`src/rtl/vga_sync_gen_pkg.sv`:
```
// vga_sync_gen_pkg: shared raster timing defaults and types
// 640x480@60 constants, FSM states and span helper
package vga_sync_gen_pkg;

    localparam int DEF_H_DISP = 640;
    localparam int DEF_H_FP   = 16;
    localparam int DEF_H_SYNC = 96;
    localparam int DEF_H_BP   = 48;
    localparam int DEF_V_DISP = 480;
    localparam int DEF_V_FP   = 10;
    localparam int DEF_V_SYNC = 2;
    localparam int DEF_V_BP   = 33;

    typedef enum logic {
        IDLE = 1'b0,
        RUN  = 1'b1
    } state_t;

    function automatic int span_total(
        input int disp,
        input int fp,
        input int sync,
        input int bp
    );
        return disp + fp + sync + bp;
    endfunction

endpackage

```
`src/rtl/vga_sync_gen_mod_counter.sv`:
```
// vga_sync_gen_mod_counter: modulo-N counter with enable
// exposes next value so decode can align with the new count
module vga_sync_gen_mod_counter #(
    parameter int WIDTH   = 10,
    parameter int MODULUS = 800
) (
    input  logic             clk,
    input  logic             i_arst,
    input  logic             i_sclr,
    input  logic             i_en,
    output logic [WIDTH-1:0] o_cnt,
    output logic [WIDTH-1:0] o_nxt,
    output logic             o_wrap
);

    localparam logic [WIDTH-1:0] LAST = WIDTH'(MODULUS - 1);

    logic at_last;

    assign at_last = (o_cnt == LAST);
    assign o_wrap  = i_en && at_last;

    // next count: clear wins, then wrap or increment
    always_comb begin
        o_nxt = o_cnt;
        if (i_sclr) begin
            o_nxt = '0;
        end else if (i_en) begin
            o_nxt = at_last ? '0 : o_cnt + 1'b1;
        end
    end

    // count register
    always_ff @(posedge clk or posedge i_arst) begin
        if (i_arst) begin
            o_cnt <= '0;
        end else begin
            o_cnt <= o_nxt;
        end
    end

endmodule

```
`src/rtl/vga_sync_gen.sv`:
```
// vga_sync_gen: raster counters and sync/video/strobe decode
// advances one pixel per i_en pulse in the clk domain
module vga_sync_gen
    import vga_sync_gen_pkg::*;
#(
    parameter int H_DISP    = DEF_H_DISP,
    parameter int H_FP      = DEF_H_FP,
    parameter int H_SYNC    = DEF_H_SYNC,
    parameter int H_BP      = DEF_H_BP,
    parameter int V_DISP    = DEF_V_DISP,
    parameter int V_FP      = DEF_V_FP,
    parameter int V_SYNC    = DEF_V_SYNC,
    parameter int V_BP      = DEF_V_BP,
    parameter bit HSYNC_POL = 1'b0,
    parameter bit VSYNC_POL = 1'b0,
    parameter int XW        = 10,
    parameter int YW        = 10
) (
    input  logic          clk,
    input  logic          i_arst,
    input  logic          i_sclr,
    input  logic          i_en,
    output logic          o_hsync,
    output logic          o_vsync,
    output logic          o_video_on,
    output logic [XW-1:0] o_x,
    output logic [YW-1:0] o_y,
    output logic          o_line_start,
    output logic          o_frame_start
);

    localparam int H_TOTAL = span_total(H_DISP, H_FP, H_SYNC, H_BP);
    localparam int V_TOTAL = span_total(V_DISP, V_FP, V_SYNC, V_BP);

    localparam logic [XW-1:0] H_VIS  = XW'(H_DISP);
    localparam logic [XW-1:0] HS_BEG = XW'(H_DISP + H_FP);
    localparam logic [XW-1:0] HS_END = XW'(H_DISP + H_FP + H_SYNC);
    localparam logic [YW-1:0] V_VIS  = YW'(V_DISP);
    localparam logic [YW-1:0] VS_BEG = YW'(V_DISP + V_FP);
    localparam logic [YW-1:0] VS_END = YW'(V_DISP + V_FP + V_SYNC);

    state_t        state_q;
    state_t        state_d;
    logic          h_en;
    logic          h_wrap;
    logic          v_en;
    logic          v_wrap;
    logic [XW-1:0] x_nxt;
    logic [YW-1:0] y_nxt;
    logic          hsync_d;
    logic          vsync_d;
    logic          video_d;
    logic          line_d;
    logic          frame_d;

    assign h_en = (state_q == RUN) && i_en;
    assign v_en = h_en && h_wrap;

    vga_sync_gen_mod_counter #(
        .WIDTH   (XW),
        .MODULUS (H_TOTAL)
    ) u_hcnt (
        .clk    (clk),
        .i_arst (i_arst),
        .i_sclr (i_sclr),
        .i_en   (h_en),
        .o_cnt  (o_x),
        .o_nxt  (x_nxt),
        .o_wrap (h_wrap)
    );

    vga_sync_gen_mod_counter #(
        .WIDTH   (YW),
        .MODULUS (V_TOTAL)
    ) u_vcnt (
        .clk    (clk),
        .i_arst (i_arst),
        .i_sclr (i_sclr),
        .i_en   (v_en),
        .o_cnt  (o_y),
        .o_nxt  (y_nxt),
        .o_wrap (v_wrap)
    );

    // next state and decode of the post-edge counter values
    always_comb begin
        state_d = state_q;
        hsync_d = o_hsync;
        vsync_d = o_vsync;
        video_d = o_video_on;
        line_d  = 1'b0;
        frame_d = 1'b0;
        if (i_en) begin
            state_d = RUN;
            video_d = (x_nxt < H_VIS) && (y_nxt < V_VIS);
            hsync_d = ((x_nxt >= HS_BEG) && (x_nxt < HS_END))
                      ? HSYNC_POL : ~HSYNC_POL;
            vsync_d = ((y_nxt >= VS_BEG) && (y_nxt < VS_END))
                      ? VSYNC_POL : ~VSYNC_POL;
            line_d  = (x_nxt == '0);
            frame_d = (x_nxt == '0) && (y_nxt == '0);
        end
        if (i_sclr) begin
            state_d = IDLE;
            hsync_d = ~HSYNC_POL;
            vsync_d = ~VSYNC_POL;
            video_d = 1'b0;
            line_d  = 1'b0;
            frame_d = 1'b0;
        end
    end

    // state and decoded output registers
    always_ff @(posedge clk or posedge i_arst) begin
        if (i_arst) begin
            state_q       <= IDLE;
            o_hsync       <= ~HSYNC_POL;
            o_vsync       <= ~VSYNC_POL;
            o_video_on    <= 1'b0;
            o_line_start  <= 1'b0;
            o_frame_start <= 1'b0;
        end else begin
            state_q       <= state_d;
            o_hsync       <= hsync_d;
            o_vsync       <= vsync_d;
            o_video_on    <= video_d;
            o_line_start  <= line_d;
            o_frame_start <= frame_d;
        end
    end

    logic unused_v_wrap;
    assign unused_v_wrap = v_wrap;

endmodule

```
`config.mk`:
```
export PLATFORM = ihp-sg13g2
export DESIGN_NAME = vga_sync_gen
export DESIGN_NICKNAME = d
export VERILOG_FILES = /design/src/rtl/vga_sync_gen_pkg.sv /design/src/rtl/vga_sync_gen_mod_counter.sv /design/src/rtl/vga_sync_gen.sv
export SDC_FILE = /design/constraint.sdc
export NUM_CORES = 1
export LEC_CHECK = 0
export ABC_AREA = 1
export BUFFER_PORTS_ARGS = -buffer_cell sg13g2_buf_2
export CORE_MARGIN = 22
export CORE_UTILIZATION = 31
export CTS_CLUSTER_DIAMETER = 80
export DETAILED_ROUTE_END_ITERATION = 6
export SYNTH_ARGS = -nofsm -noshare
export SYNTH_HDL_FRONTEND = slang
export SYNTH_HIERARCHICAL = 1
export SYNTH_SLANG_ARGS = --single-unit
```
`constraint.sdc`:
```
create_clock -name clk -period 6.6 [get_ports clk]
set_clock_uncertainty 0.05 [all_clocks]
set_input_delay 1.32 -clock clk [delete_from_list [all_inputs] [get_ports clk]]
set_output_delay 1.32 -clock clk [all_outputs]
set_load 0.005 [all_outputs]
```
==> results of run 1 <==
[how the worst min path moves through the flow]
stage / from / endpoint / slack (ps) / cells past startpoint
after detailed placement: o_video_on / o_video_on / 240 / 2
after global placement: o_video_on / o_video_on / 240 / 2
after floorplan: o_hsync / o_hsync / 220 / 2
final: o_video_on / o_video_on / 260 / 2
after global routing: o_video_on / o_video_on / 270 / 2
after CTS: o_video_on / o_video_on / 250 / 2
[registers in the layout, summed over array words and instances, names as in the netlist]
| register | cells |
|---|---|
| state_q | 1 |
| u_hcnt/o_cnt | 10 |
| o_video_on | 1 |
| o_hsync | 1 |
| u_vcnt/o_cnt | 10 |
| o_line_start | 1 |
| o_frame_start | 1 |
| o_vsync | 1 |
[through the flow]
step                util [%]  hold WS (ps)  cells
floorplan                  -           217    170
global placement        35.6           238    202
detailed placement      35.6           235    202
CTS                     36.7           255    209
global route            36.7           274    209
finish                  36.7           258    209
[worst register-to-register path: stages, from the launching register on]
cell	delay, ps
dfrbpq_1	190
nand2_1	60
inv_1	60
nand2_2	80
nor3_2	130
nand2_1	80
inv_1	70
nand2_1	90
nor3_1	150
nor2b_1	200
nand2_2	90
nor2b_2	100
nand4_1	220
nor3_2	190
nand2_2	80
nand2_1	40
nor2b_2	130
inv_1	40
nor2b_1	70
nand2_1	40
nand3_1	90
nand2_1	50
[power groups by stage]
stage | registers [W] | clock network [W] | logic (W)
after floorplan | 0.000218 | 0 | 0.00000488
after global placement | 0.000218 | 0 | 0.00000967
after detailed placement | 0.000218 | 0 | 0.00000986
after CTS | 0.000215 | 0.0000665 | 0.00000986
after global routing | 0.000215 | 0.0000730 | 0.0000109
final | 0.000215 | 0.0000643 | 0.00000958
[cell type report]
cell class              instances  area (µm²)
clock buffers                   5        72.6
fillers                       514        4890
inverters                      28         154
clock inverters                 2        10.9
flip-flops and latches         26        1270
multi-input cells             116        1040
repair buffers                 32         283
[metal layers]
layer / GRT usage (%) / up-vias / wire length (µm)
Metal1: - / 634 / -
Metal2: 9.19 / 501 / 2340
Metal3: 6.41 / 15 / 2160
Metal5: 0 / - / 0
Metal4: 0 / 0 / 47
==> flow_summary.toml, run 1 <==
[clocking]
worstSkewPairLatency_ps = 200
cts.sinks = 26
hold_buffers = 0
ctsRootBufferMaster = "buf_4"
tritoncts = "done"
cts_buffer_depth = 2
clk_pin_slew_ps = 50
cts_setup_buffers = 0
cts_resized = 0
cts_made_buffers = 5
cts_htree_levels = 2

[worst_setup_path]
critPathLaunchType = "input port"
crit_chain = "buf_2, nand2_1, inv_1, nand2_2, nor3_2, nand2_1, inv_1, nand2_1, nor3_1, nor2b_1, nand2_2, nor2b_2, nand4_1, nor3_2, nand2_2, nand2_1, nor2b_2, inv_1, nor2b_1, nand2_1, nand3_1, nand2_1"
critical_path.slowest_cell = "nand4_1"
reg2reg_slack_ps = 4190
endpoint_kind = "flop"
rr_worst_depth = 21
arrival_ps = 3460
endpoint = "o_video_on"
cp.required_ps = 6640
setup.worst_path.start = "i_en"
cp_common_cell = "nand2_1"
crit_buf_inv = 4
cp_slowest_stage_delay_ps = 220
critical_path_class = "input port to flop"
r2r_start = "state_q"
r2r_end = "o_video_on"
cp_max_fo = 5
cp.depth = 22
critPathTopFamily = "simple AND/OR/NAND/NOR gates"

[global_routing]
grt_overflow = 0
grt_pass1_vias = 1221
grt_pass1_wl_mm = 7.37
antenna_found_initial = 0
grt_max_degree = 9
groute.usage.overall_pct = 3.82

[sta]
setup_viol = 0
rsz0062_at_grt = "no"
drv_fanout = 0
fin_setup_tns_ps = 0
fin_crit_sh_pct = 51.8
tightestPinTransition_ps = 228
hold_violations = 0
fin_crit_ps = 3420
postLayoutSetupSlackWorst_ps = 3180
max_freq_ghz = 0.292
finalMaxSlewViolations = 0
slew_headroom_pct = 90.9

[layout]
area_delta_synth_final_pct = 14.9
diodes = 0
nets = 213
fin_area_mm2 = 0.00283
drive_gt1_share_pct = 23.4
final_cell_mix = "29 x inv_1, 28 x nor2_1, 28 x buf_2"
final_common_cell = "inv_1"

[die]
io_pins = 29
die_y_um = 133
dieArea_mm2 = 0.0177
taps = 0
die_width_um = 133
start_util_pct = 31.9
core_mm2 = 0.00772
num_rows = 23

[pwr]
seqPwrFrac_pct = 74.4
pwr-share-comb_pct = 3.3
swShare_pct = 14.6
p_leak_nw = 314
clkPwrFrac_pct = 22.3
power_w = 0.000289
power_switching_w = 0.0000421
power_density_mw_per_mm2 = 102
ir_worst_vdd_mv = 0.753
internal-power_w = 0.000247

[route]
drtPass1Iterations = 4
vias_per_cell = 5.50
wl_per_cell_um = 21.7
dr.first_iter.drc_count = 53
postRouteAntennaNets = 0
num_vias = 1150
drcViolationCount = 0
wl_mm = 4.55

[place]
port_buffers = 28
placed_cell_area_mm2 = 0.00275
place_hpwl_mm = 3.71
place.gp.congestion = 0.486
post-place-ws_ps = 2990

[synthesis]
syn_nets = 174
synth_warnings = 5
synthesis.area_mm2 = 0.00246
synthCells = 170
synth.avg_cell_area_um2 = 14.5

[status]
status = "finished clean"

[worst_hold_path]
hold_class = "flop to flop"

[job]
maxCapViolations = 0
No activity file was read; power rests on OpenSTA's default activity.
==> run 2: changes to the inputs <==
ABC_AREA = 0   (was 1)
clock period = 3.33 ns   (was 6.6 ns; I/O delays follow)
==> run 2 against run 1 <==
Synthesized cell count fell by 16%; total power rose by 97%; sequential power rose by 99%; area after synthesis fell by 0.22%; count of clock-buffer cells in the layout did not move; non-clock buffer count did not move; final area fell by 0.70%; largest power group unchanged.
==> flow_summary.toml, run 2 <==
[route]
route.metal3.wl_mm = 2.08
wl_mm = 4.57
metal2_length_mm = 2.43
routed-wl-metal4_um = 55
wl_per_cell_um = 25.2
num_vias = 1089
vias_per_cell = 6.02
postRouteAntennaNets = 0
dr.first_iter.drc_count = 46
drtPass1Iterations = 4
drcViolationCount = 0

[worst_setup_path]
r2r_start = "state_q"
critical_path.slowest_cell = "nand3_1"
cp.required_ps = 3360
cp_max_fo = 7
cp_common_cell = "nor2_1"
crit_chain = "buf_2, inv_1, nor2_1, nand4_1, or2_1, nor2_1, and2_1, nand3_1, nor3_1, xnor2_1, nor2_1, nor2b_1, nand4_1, a21o_1"
critical_path_class = "input port to flop"
arrival_ps = 2800
critPathLaunchType = "input port"
endpoint_kind = "flop"
reg2reg_slack_ps = 970
setup.worst_path.start = "i_en"
cp_slowest_stage_delay_ps = 310

[clocking]
tritoncts = "done"
cts_htree_levels = 2
cts_setup_buffers = 0
worstSkewPairLatency_ps = 190
cts_resized = 0
cts_buffer_depth = 2
hold_buffers = 0
clk_pin_slew_ps = 50
cts.sinks = 26
cts_made_buffers = 5
ctsRootBufferMaster = "buf_4"

[layout]
drive_gt1_share_pct = 21.5
diodes = 0
nets = 185
final_cell_mix = "28 x nor2_1, 28 x buf_2, 26 x dfrbpq_1"
top_regs = "u_hcnt/o_cnt (10), u_vcnt/o_cnt (10)"
fin_area_mm2 = 0.00281
final_core_util_pct = 36.4
area_delta_synth_final_pct = 14.3

[sta]
fin_crit_ps = 2770
hold_violations = 0
slew_headroom_pct = 87.3
fin_crit_sh_pct = 83.1
finalMaxSlewViolations = 0
rsz0062_at_grt = "no"
fin_setup_tns_ps = 0
drv_fanout = 0
setup_viol = 0
max_freq_ghz = 0.361
tightestPinTransition_ps = 318

[global_routing]
grt_max_degree = 9
grt_overflow = 0
groute.usage.overall_pct = 3.74
grt_pass1_vias = 1117
antenna_found_initial = 0
grt_pass1_wl_mm = 7.26

[synthesis]
synth.avg_cell_area_um2 = 17.2
synthCells = 143
syn_nets = 147
synth_warnings = 5
synthesis.area_mm2 = 0.00246

[worst_hold_path]
hold_class = "flop to flop"
min_from = "state_q"

[die]
num_rows = 23
start_util_pct = 31.8
dieArea_mm2 = 0.0177
io_pins = 29
die_y_um = 133
core_mm2 = 0.00772
taps = 0
die_width_um = 133

[place]
placed_cell_area_mm2 = 0.00273
place_hpwl_mm = 3.62
place.gp.congestion = 0.490
port_buffers = 28

[status]
status = "finished clean"

[pwr]
p_leak_nw = 316
ir_worst_vdd_mv = 1.05
power_density_mw_per_mm2 = 203

[job]
maxCapViolations = 0
[run 2: cell types whose count changed in the layout (fill, tap and decap cells not counted), moves of 8 or more]
cell,delta
nand2_1,-16
xor2_1,+8
nor3_1,-8
inv_1,-14
xnor2_1,+12
[run 2: cell type report]
class / instances / area, µm²
Fill cell: 503 / 4910
Sequential cell: 26 / 1270
Multi-Input combinational cell: 103 / 1100
Timing Repair Buffer: 32 / 283
Clock buffer: 5 / 72.6
Inverter: 13 / 70.8
Clock inverter: 2 / 10.9
[run 2: layer usage]
metal | track usage [%] | vias to the layer above | share of wire [%]
Metal5 | 0 | - | 0
Metal4 | 0 | 0 | 1.2
Metal1 | - | 578 | -
Metal2 | 9.37 | 504 | 53
Metal3 | 6.01 | 7 | 46
[run 2: path summary, 6_finish.rpt]
kind                                         to  cells past startpoint
worst max-delay path                 o_video_on                     14
max in group asynchronous       u_vcnt/o_cnt[0]                      3
min in group asynchronous       u_hcnt/o_cnt[9]                      2
worst max register to register       o_video_on                     13
worst min register to register          state_q                      2
worst min-delay path                    state_q                      2
[run 2: per-stage QoR]
step | total power, W | worst slack [ps] | cells | hold WS (ps)
floorplan | 0.000442 | 894 | 143 | 217
global placement | 0.000453 | 426 | 174 | 239
detailed placement | 0.000453 | 377 | 174 | 239
CTS | 0.000575 | 567 | 181 | 253
global route | 0.000589 | 371 | 181 | 286
finish | 0.000570 | 563 | 181 | 253
[run 2: worst max-delay path: cells and delay by family]
kind / cells / cell delay [ps]
AND/OR/NAND/NOR: 10 / 1770
buffers and inverters: 2 / 140
AO/OA/AOI/OAI: 1 / 140
XOR/XNOR: 1 / 100
[run 2: report_power, final]
group,internal [W],switching (W)
clock,0.0000573,0.0000659
sequential,0.000425,0.00000179
combinational,0.00000726,0.0000123
total,0.000490,0.0000799
==> run 3: changes to the inputs <==
clock period = 2.6 ns   (was 3.33 ns; I/O delays follow)
==> run 3 against run 2 <==
Sequential power increased by 28%; count of clock-buffer cells in the layout unchanged; largest power group unchanged; total power increased by 28%; sequential cell count unchanged; utilization increased by 0.28 points; sequential share of layout area decreased by 0.35 points; worst hold slack got worse by 2.1 ps; combinational power increased by 28%; global-route usage decreased by 0.13 points.
==> flow_summary.toml, run 3 (synthesis gave the netlist of run 2 again) <==
[die]
die_width_um = 133
num_rows = 23
start_util_pct = 31.8
die_y_um = 133
dieArea_mm2 = 0.0177
core_mm2 = 0.00772
taps = 0
io_pins = 29

[route]
vias_per_cell = 5.87
wl_per_cell_um = 24.7
num_vias = 1080
dr.first_iter.drc_count = 63
drtPass1Iterations = 4
wl_mm = 4.55
postRouteAntennaNets = 0
drcViolationCount = 0

[worst_setup_path]
arrival_ps = 2340
endpoint_kind = "flop"
critPathLaunchType = "input port"
setup.worst_path.start = "i_en"
crit_chain = "buf_2, inv_1, nor2_1, nand4_1, or2_1, nor2_1, and2_1, nand3_1, nor3_1, xnor2_1, nor2_1, nor2b_1, nand4_1, a21o_1"
cp_max_fo = 6
r2r_start = "state_q"
critical_path.slowest_cell = "nand3_1"
critical_path_class = "input port to flop"
cp.required_ps = 2630
cp_common_cell = "nor2_1"
cp_slowest_stage_delay_ps = 270

[worst_hold_path]
min_from = "state_q"
hold_class = "flop to flop"

[sta]
fin_setup_tns_ps = 0
setup_viol = 0
fin_crit_ps = 2300
finalMaxSlewViolations = 0
rsz0062_at_grt = "no"
tightestPinTransition_ps = 275
max_freq_ghz = 0.434
slew_headroom_pct = 89.0
fin_crit_sh_pct = 88.6
drv_fanout = 0
hold_violations = 0

[pwr]
power_density_mw_per_mm2 = 257
ir_worst_vdd_mv = 2.88
p_leak_nw = 313

[clocking]
cts_resized = 0
cts_htree_levels = 2
cts.sinks = 26
cts_made_buffers = 5
tritoncts = "done"
hold_buffers = 0
cts_setup_buffers = 0
ctsRootBufferMaster = "buf_4"
worstSkewPairLatency_ps = 190
cts_buffer_depth = 2
clk_pin_slew_ps = 50

[global_routing]
antenna_found_initial = 0
groute.usage.overall_pct = 3.61
grt_overflow = 0
grt_pass1_wl_mm = 6.90
grt_pass1_vias = 1091
grt_max_degree = 9

[place]
place_hpwl_mm = 3.72
port_buffers = 28
place_inst = 177
place.gp.congestion = 0.489

[layout]
final_cell_mix = "28 x nor2_1, 28 x buf_2, 26 x dfrbpq_1"
top_regs = "u_hcnt/o_cnt (10), u_vcnt/o_cnt (10)"
final_cells = 184
drive_gt1_share_pct = 21.2
diodes = 0
area_delta_synth_final_pct = 15.2
nets = 188

[job]
maxCapViolations = 0

[status]
status = "finished clean"
run 3: where the power goes:
group          internal [W]   total, W  switching, W
Combinational    0.00000952  0.0000250     0.0000154
Sequential         0.000545   0.000547    0.00000233
Clock             0.0000734   0.000156     0.0000821
Total              0.000628   0.000728     0.0000999
run 3: area by class of cell:
| cell class | count | area (µm²) |
|---|---|---|
| clock buffer | 5 | 72.6 |
| clock inverter | 2 | 10.9 |
| fill | 508 | 4890 |
| inverter | 13 | 70.8 |
| multi-input combinational | 103 | 1100 |
| sequential | 26 | 1270 |
| timing repair buffer | 35 | 305 |
run 3: final timing paths:
kind                       cells past startpoint  slack [ps]               to
max                                           14         300       o_video_on
min                                            2         250          state_q
max reg2reg                                   13         540       o_video_on
min reg2reg                                    2         250          state_q
max in group asynchronous                      3        1660  u_vcnt/o_cnt[4]
min in group asynchronous                      2         550  u_hcnt/o_cnt[7]
run 3: through the flow:
| step | utilization, % | hold slack [ps] | instance area, µm² | setup WS [ps] | power, W |
|---|---|---|---|---|---|
| after floorplan | - | 217 | 2460 | 310 | 0.000567 |
| after global placement | 35.6 | 235 | 2750 | 155 | 0.000580 |
| after detailed placement | 35.6 | 238 | 2750 | 84.6 | 0.000580 |
| after CTS | 36.7 | 252 | 2830 | 299 | 0.000733 |
| after global routing | 36.7 | 271 | 2830 | 126 | 0.000747 |
| final | 36.7 | 251 | 2830 | 296 | 0.000728 |
run 3: worst max-delay path: cells and delay by family:
kind / cells / cell delay, ps
buffers and inverters: 2 / 130
AO/OA/AOI/OAI: 1 / 140
AND/OR/NAND/NOR: 10 / 1450
XOR/XNOR: 1 / 90
run 3: metal layers:
layer,track usage (%),part of all wire [%],wire (µm)
Metal5,0,0,0
Metal4,0,0.42,19
Metal2,9.29,54,2470
Metal3,5.61,45,2070
